### config.mk
export PLATFORM = asap7
export DESIGN_NAME = ks_addsub_pipe_stage
export DESIGN_NICKNAME = d
export VERILOG_FILES = /design/src/rtl/ks_pkg.sv /design/src/rtl/ks_flag_gen.sv /design/src/rtl/ks_addsub_pipe_stage.sv
export SDC_FILE = /design/constraint.sdc
export NUM_CORES = 1
export LEC_CHECK = 0
export ABC_CLOCK_PERIOD_IN_PS = 340
export BUFFER_PORTS_ARGS = -buffer_cell BUFx2_ASAP7_75t_R
export CAP_MARGIN = 20
export CORE_ASPECT_RATIO = 1.1
export CORE_MARGIN = 1
export CORE_UTILIZATION = 55
export CORNER = TC
export DETAILED_ROUTE_END_ITERATION = 10
export GPL_TIMING_DRIVEN = 0
export HOLD_SLACK_MARGIN = 15.0
export PLACE_DENSITY = 0.95
export SLEW_MARGIN = 0
export SYNTH_ARGS = -nofsm -noshare
export SYNTH_HDL_FRONTEND = slang
export SYNTH_SLANG_ARGS = --single-unit
### constraint.sdc
# times in ps, capacitances in fF
create_clock -name CLK -period 340 [get_ports CLK]
set_input_delay 68 -clock CLK [delete_from_list [all_inputs] [get_ports CLK]]
set_output_delay 68 -clock CLK [all_outputs]
set_load 0.5 [all_outputs]
### src/rtl/ks_pkg.sv
// Shared definitions for the Kogge-Stone add/sub pipeline stage: op codes,
// default data width, flag vector layout and small op-decoding helpers.
package ks_pkg;

  localparam int KS_DATA_WIDTH = 32;

  localparam logic [1:0] OP_ADD  = 2'd0;
  localparam logic [1:0] OP_SUB  = 2'd1;
  localparam logic [1:0] OP_ADDC = 2'd2;
  localparam logic [1:0] OP_SUBC = 2'd3;

  localparam int FLAG_CARRY = 0;
  localparam int FLAG_OVF   = 1;
  localparam int FLAG_ZERO  = 2;
  localparam int FLAG_NEG   = 3;
  localparam int FLAG_COUNT = 4;

  // Op encoding: bit 0 selects subtract, bit 1 selects the chained carry-in.
  function automatic logic op_is_sub(input logic [1:0] op);
    return (op == OP_SUB) || (op == OP_SUBC);
  endfunction

  function automatic logic op_uses_carry(input logic [1:0] op);
    return (op == OP_ADDC) || (op == OP_SUBC);
  endfunction

endpackage

### src/rtl/ks_flag_gen.sv
// Combinational flag derivation from the adder operand MSBs and the adder
// result; produces a packed flag vector laid out by the ks_pkg indices.
module ks_flag_gen
  import ks_pkg::*;
#(
  parameter int DATA_WIDTH = KS_DATA_WIDTH
) (
  input  logic                  a_msb,
  input  logic                  b_msb,
  input  logic [DATA_WIDTH-1:0] sum,
  input  logic                  ovf,
  output logic [FLAG_COUNT-1:0] flags
);

  // Carry-out is rebuilt from the MSB column alone: both MSBs set always
  // carry, exactly one set carries only when the sum MSB came out clear.
  always_comb begin
    flags             = '0;
    flags[FLAG_CARRY] = (a_msb & b_msb) | ((a_msb ^ b_msb) & ~sum[DATA_WIDTH-1]);
    flags[FLAG_OVF]   = ovf;
    flags[FLAG_ZERO]  = ~|sum;
    flags[FLAG_NEG]   = sum[DATA_WIDTH-1];
  end

endmodule

### src/rtl/ks_addsub_pipe_stage.sv
// Two-stage operand/result wrapper around an external Kogge-Stone adder core,
// supporting ADD/SUB/ADDC/SUBC with a carry chain and valid/ready on both sides.
module ks_addsub_pipe_stage
  import ks_pkg::*;
#(
  parameter int DATA_WIDTH   = KS_DATA_WIDTH,
  parameter int OUTPUT_WIDTH = DATA_WIDTH + 1
) (
  input  logic                    CLK,
  input  logic                    RST_n,
  input  logic                    in_valid,
  output logic                    in_ready,
  input  logic [DATA_WIDTH-1:0]   in_a,
  input  logic [DATA_WIDTH-1:0]   in_b,
  input  logic [1:0]              in_op,
  output logic [DATA_WIDTH-1:0]   add_a,
  output logic [DATA_WIDTH-1:0]   add_b,
  output logic                    add_cin,
  input  logic [OUTPUT_WIDTH-1:0] add_s,
  output logic                    out_valid,
  input  logic                    out_ready,
  output logic [DATA_WIDTH-1:0]   out_sum,
  output logic                    out_carry,
  output logic                    out_ovf,
  output logic                    out_zero,
  output logic                    out_neg
);

  logic                  s1_valid;
  logic                  s2_valid;
  logic [1:0]            s1_op;
  logic                  carry_q;
  logic                  s2_free;
  logic                  s1_adv;
  logic                  accept;
  logic [FLAG_COUNT-1:0] flags_d;
  logic [FLAG_COUNT-1:0] flags_q;

  // No skid buffer: in_ready depends combinationally on out_ready.
  always_comb begin
    s2_free  = ~s2_valid | out_ready;
    s1_adv   = s1_valid & s2_free;
    in_ready = ~s1_valid | s2_free;
    accept   = in_valid & in_ready;
  end

  always_ff @(posedge CLK or negedge RST_n) begin
    if (!RST_n) begin
      s1_valid <= 1'b0;
      add_a    <= '0;
      add_b    <= '0;
      s1_op    <= OP_ADD;
    end else begin
      s1_valid <= accept | (s1_valid & ~s1_adv);
      if (accept) begin
        add_a <= in_a;
        add_b <= op_is_sub(in_op) ? ~in_b : in_b;
        s1_op <= in_op;
      end
    end
  end

  // carry_q is written on the same edge the preceding op enters stage 2, so a
  // chained op now in stage 1 always sees its predecessor's carry.
  always_comb begin
    add_cin = op_uses_carry(s1_op) ? carry_q : op_is_sub(s1_op);
  end

  ks_flag_gen #(
    .DATA_WIDTH (DATA_WIDTH)
  ) u_flag_gen (
    .a_msb (add_a[DATA_WIDTH-1]),
    .b_msb (add_b[DATA_WIDTH-1]),
    .sum   (add_s[DATA_WIDTH-1:0]),
    .ovf   (add_s[OUTPUT_WIDTH-1]),
    .flags (flags_d)
  );

  always_ff @(posedge CLK or negedge RST_n) begin
    if (!RST_n) begin
      s2_valid <= 1'b0;
      out_sum  <= '0;
      flags_q  <= '0;
      carry_q  <= 1'b0;
    end else begin
      s2_valid <= s1_adv | (s2_valid & ~out_ready);
      if (s1_adv) begin
        out_sum <= add_s[DATA_WIDTH-1:0];
        flags_q <= flags_d;
        carry_q <= flags_d[FLAG_CARRY];
      end
    end
  end

  always_comb begin
    out_valid = s2_valid;
    out_carry = flags_q[FLAG_CARRY];
    out_ovf   = flags_q[FLAG_OVF];
    out_zero  = flags_q[FLAG_ZERO];
    out_neg   = flags_q[FLAG_NEG];
  end

endmodule

==> results of run 1 <==
==> how the worst max path moves through the flow <==
stage	from	end	slack, ps
6_report	out_valid	in_ready	15
5_1_grt	out_valid	in_ready	4
4_1_cts	out_valid	in_ready	15
3_5_place_dp	out_ready	in_ready	63
3_3_place_gp	out_ready	in_ready	63
2_1_floorplan	add_s[7]	flags_q[2]	105
==> critical path: cells and delay by family (launching register included) <==
kind                   cells  cell delay [ps]
and+or+nand+nor            1               50
buffers and inverters      3               71
DFF                        1               67
==> placed cells by master, fill, tap and decap left out, types with 2 or more instances in the layout <==
cell type      n
BUFx2        233
DFFASRHQNx1  103
TIEHIx1      103
INVx1        101
AO21x1        99
OA21x2        35
AND2x2        34
XOR2x2        32
AND3x1        31
BUFx4          9
BUFx3          8
OR5x1          5
NOR2x1         4
OR4x1          4
NAND2x1        3
BUFx6f         2
OAI21x1        2
INVx6          2
INVx4          2
==> synthesized netlist by cell type <==
cell / count
INVx1: 101
NOR2x1: 4
OR3x2: 1
AND2x2: 34
OR4x1: 4
AO21x1: 99
TIEHIx1: 1
OR5x1: 5
NAND2x2: 1
DFFASRHQNx1: 103
OA21x2: 35
MAJx2: 1
OR2x2: 1
XOR2x2: 32
BUFx6f: 2
OAI21x1: 2
NAND2x1: 3
BUFx3: 5
BUFx2: 27
AND3x1: 31
==> per-layer routing <==
metal	track usage	routed length [um]	vias to the layer above
M7	0	0	-
M4	0.0593	288	97
M2	0.239	516	2826
M6	0	0	0
M1	-	-	2080
M5	0.0445	91	0
M3	0.210	740	493
==> cell families (layout without fill, tap and decap cells) <==
family,Yosys count,in the layout,share of synthesized area
adder cells (fa/ha/maj),1,1,0.00183
buffers and inverters,135,362,0.0994
other,1,103,0.000611
AND/OR/NAND/NOR,84,84,0.107
XOR/XNOR,32,32,0.0717
AO/OA/AOI/OAI,136,136,0.174
flip-flops,103,103,0.546
==> timing repair <==
action                                  4_1_cts  5_1_grt
hold buffers                                  2        1
endpoints found under the hold margin        22        1
gates resized for setup                       0        0
setup buffers                                 2        0
endpoints found under the setup margin        1        0
==> layout make-up <==
type / instances / area [um2]
Clock buffer: 11 / 1.30
Clock inverter: 5 / 0.481
Multi-Input combinational cell: 253 / 25.4
Buffer: 34 / 2.70
Tie cell: 103 / 4.51
Timing Repair Buffer: 211 / 16.0
Fill cell: 625 / 31.9
Tap cell: 88 / 2.57
Inverter: 101 / 4.42
Sequential cell: 103 / 39.0
==> power groups by stage <==
stage	logic, mW	clock network (mW)	registers, mW
2_1_floorplan	0.170	0	0.391
3_3_place_gp	0.277	0	0.393
3_5_place_dp	0.284	0	0.393
4_1_cts	0.287	0.202	0.383
5_1_grt	0.303	0.212	0.385
6_report	0.287	0.200	0.383
==> registers in the layout (all words and copies together), names as in the netlist <==
name,flops
s1_op,2
add_b,32
flags_q,3
out_valid,1
add_a,32
s1_valid,1
out_sum,32
==> results.cfg, run 1 <==
[outcome]
outcome = complete, no violations

[cts]
clk_latency_ps = 65
cts_buffers = 9
tritoncts = built
clock_path_buffers = 2
h-tree-depth = 3
clk_pin_slew_worst_paths_ps = 30
cts_root_buf = BUFx4
numClockSinks = 103

[hold_path]
min_to = add_a[6]
hold_path.startpoint = in_a[6]
whs_path_depth = 2
hold_class = in -> reg

[power_and_ir_drop]
clkPwrFrac = 0.230
finalPower_uw = 870
switching_share = 0.307
power_leakage_nw = 63.8
p_sw_uw = 267
combPwrFrac = 0.330
intPower_uw = 602
ir_worst_vdd_v = 0.00458
power_density_nw_per_um2 = 9020
p_seq_frac = 0.440

[routing]
drc = 0
vias = 5496
routed_wl_mm = 1.64
post_drt_via_cell_ratio = 6.05
drtIter0Drc = 171
routedWlPerCell_um = 1.80
ant_nets = 0
dr.pass1.iters = 3

[yosys]
seq_area_frac_synth = 0.546
yosys-top-cells-area = DFFASRHQNx1 (55%), AO21x1 (12%), XOR2x2 (7.2%)
yosys.area.top_type = DFFASRHQNx1
ys_warn_count = 1
synth_cell_types = 20
syn_area_um2 = 71.6
avgSynthCellArea_um2 = 0.145
synthCells = 492
synth_seq_cells = 103
yosysTopAreaCellShare = 0.546

[die]
dieArea_um2 = 180
die_w_um = 12.9
fp.dieH_um = 14.0
core_um2 = 128
initial_core_util = 0.558
num_rows = 44
pin_count = 206

[placement]
place_ws_ps = 63.0
routabilityCongestion = 0.570
place_hpwl_mm = 1.33
dp_cells = 888
port_buffers = 204
dpl_cell_area_um2 = 94.2

[critical_path]
worst_setup_path_end_kind = output port
crit_chain = OR3x2, BUFx6f, BUFx6f, BUFx2
regToRegSetupSlack_ps = 94
crit_top_cell = BUFx6f
cpMaxStageDelayCell = DFFASRHQNx1
r2r_end = out_sum[28]
criticalPathCategory = reg -> out
slowest_delay_ps = 67
reg2regPathDepth = 6
r2r-start = out_valid
crit_fanout = 10
critPathRequiredTime_ps = 272
start_kind = register
arrival_ps = 257

[timing]
fin_crit_sh = 0.956
drv_slew = 0
fin_crit_ps = 325
max_freq_mhz = 3080
setup_violations = 0
slew_headroom = 0.729
worstMarginPinSlew_ps = 86.7
worst_slack_ps = 14.9
hold_viol_final = 0
clock_skew_ps = 4.03
hold_ws_ps = 19.9
rsz0062_at_grt = no
setup_tns_ps = 0

[layout]
final_area_um2 = 96.4
finalNonFillerCells = 909
syn2layout_area_growth_pct = 34.7
fin_util = 0.751
drive_gt1_frac = 0.446
antenna_cells = 0
finalNetCount = 919

[grt]
globalRouteTotalUtil = 0.111
first_global_vias = 5320
grt_max_degree = 46
grt_pass1_wl_mm = 2.57
overflow = 0

[flow_run]
maxCapViolCount = 0
Power figures use the tool's default switching activity.
==> run 2, diff against run 1 <==
Settings changed: CORE_MARGIN 1 to 1.5, CORE_UTILIZATION 55 to 56, SYNTH_HIERARCHICAL set to 1, SYNTH_MINIMUM_KEEP_SIZE set to 0.
==> results.cfg, run 2 <==
[outcome]
outcome = complete, no violations

[yosys]
yosysMostFrequentCell = DFFASRHQNx1
synth_flop_cell = DFFASRHQNx1
synth_cell_types = 23
synth_common_cells = DFFASRHQNx1 (104), INVx1 (103), OA21x2 (71)
synthCells = 498
avgSynthCellArea_um2 = 0.149
ys_warn_count = 33
async_flop_share = 1.00
seq_area_frac_synth = 0.530
yosysTopAreaCellShare = 0.530
yosys.area.top_type = DFFASRHQNx1
syn_area_um2 = 74.4
synth_seq_cells = 104
yosys-top-cells-area = DFFASRHQNx1 (53%), OA21x2 (9.7%), XNOR2x2 (6.9%)

[routing]
post_drt_via_cell_ratio = 6.19
vias = 5652
drtIter0Drc = 154
dr.pass1.iters = 4
routed_wl_mm = 1.78
routedWlPerCell_um = 1.95
wl_m4_um = 272
drc = 0
wl_m2_um = 549
dr_wl_m3_um = 835
ant_nets = 0

[layout]
antenna_cells = 0
final_common_cell = BUFx2
fin_util = 0.762
syn2layout_area_growth_pct = 33.4
top_regs = add_a (32), add_b (32), out_sum (32)
final_cell_mix = BUFx2 (217), DFFASRHQNx1 (104), TIEHIx1 (104)
drive_gt1_frac = 0.515
final_area_um2 = 99.3
finalNetCount = 923

[critical_path]
crit_chain = OR3x2, BUFx2
regToRegSetupSlack_ps = 112
reg2regPathDepth = 4
slowest_delay_ps = 77
r2r-start = out_valid
arrival_ps = 213
crit_fanout = 4
path_delay_family = flip-flops
critical_path_buf_inv_count = 1
r2r_end = out_sum[25]
critPathRequiredTime_ps = 272
start_kind = register
cpMaxStageDelayCell = DFFASRHQNx1
worst_setup_path_end_kind = output port
criticalPathCategory = reg -> out

[grt]
globalRouteTotalUtil = 0.101
overflow = 0
first_global_vias = 5425
grt_max_degree = 48
grt_pass1_wl_mm = 2.74

[timing]
worst_slack_ps = 58.7
fin_crit_ps = 281
rsz0062_at_grt = no
hold_viol_final = 0
max_freq_mhz = 3550
setup_violations = 0
setup_tns_ps = 0
clock_skew_ps = 4.19
worstMarginPinSlew_ps = 69.0
drv_slew = 0
fin_crit_sh = 0.827
slew_headroom = 0.784

[hold_path]
whs_path_depth = 2
min_to = s1_op[1]
hold_path.startpoint = in_op[1]
hold_class = in -> reg

[die]
num_rows = 44
pin_count = 206
fp.dieH_um = 15.1
die_w_um = 14.0
core_um2 = 130
initial_core_util = 0.571
dieArea_um2 = 211

[power_and_ir_drop]
power_density_nw_per_um2 = 9110
power_leakage_nw = 67.8
ir_worst_vdd_v = 0.00439

[cts]
cts_root_buf = BUFx4
numClockSinks = 104
tritoncts = built
cts_buffers = 9
h-tree-depth = 3
cts_resized = 0
clk_latency_ps = 65
clk_pin_slew_worst_paths_ps = 28
postCtsSetupBuffers = 0
clock_path_buffers = 2
cts_hold_buf = 3

[placement]
dpl_cell_area_um2 = 97.2
port_buffers = 203
place_ws_ps = 106
place_hpwl_mm = 1.45
routabilityCongestion = 0.576

[flow_run]
maxCapViolCount = 0
-- run 2: cell types whose count changed after synthesis, sizes merged, moves of 3 or more --
cell   previous run  this run
AO21             99        33
OR5               5         0
AND3             31         0
OR3               1        37
AND2             34        30
NOR2              4         8
NAND2             4        34
BUF              34        31
OR4               4         8
OA21             35        71
XOR2             32         0
XNOR2             0        32
-- run 2: cell families (layout without fill, tap and decap cells) --
family | count (synthesis) | in the layout | share of synthesized area
and+or+nand+nor | 121 | 121 | 0.145
xor gates and xnor gates | 32 | 32 | 0.0690
DFF | 104 | 104 | 0.530
buffers and inverters | 134 | 358 | 0.109
adders and majority gates | 1 | 1 | 0.00176
other | 1 | 104 | 0.000588
AOI/OAI and AO/OA | 105 | 105 | 0.145
-- run 2: worst reg2reg max path, stage by stage, from the launching register on --
cell and delay [ps]:
DFFASRHQNx1 74, NOR2x1 30, NOR2x1 41, BUFx3 40, OA21x2 28
-- run 2: power by group --
part / switching [mW] / internal (mW)
clock network: 0.111 / 0.0989
registers: 0.0176 / 0.378
logic: 0.133 / 0.166
total: 0.261 / 0.642
-- run 2: cell type report --
class	instances	area, um2
multi-input combinational	259	26.8
tie	104	4.55
timing repair buffer	208	15.9
clock inverter	1	0.0729
buffer	31	3.59
clock buffer	15	1.82
tap	88	2.57
fill	570	31.0
sequential	104	39.4
inverter	103	4.51
-- run 2: worst max path at each step --
stage	from	endpoint	slack [ps]	cells after the start
after floorplan	s1_valid	add_a[6]	137	5
after global placement	RST_n	add_a[19]	97	1
after detailed placement	in_valid	add_b[25]	106	6
after CTS	s1_valid	in_ready	57	2
after global routing	out_valid	in_ready	49	2
final	s1_valid	in_ready	59	2
-- run 2: per-layer routing --
metal / vias up / global-route usage / part of all wire
M7: - / 0 / 0
M6: 0 / 0 / 0
M5: 0 / 0.0467 / 0.067
M4: 107 / 0.0563 / 0.15
M3: 510 / 0.199 / 0.47
M2: 2971 / 0.197 / 0.31
M1: 2064 / - / -
-- run 2: stage by stage --
stage / hold slack, ps / power (mW) / instances
detailed placement: 72.1 / 0.702 / 894
floorplan: 46.8 / 0.584 / 601
global route: 16.7 / 0.934 / 913
finish: 20.5 / 0.904 / 913
CTS: 18.1 / 0.907 / 913
global placement: 71.8 / 0.693 / 892
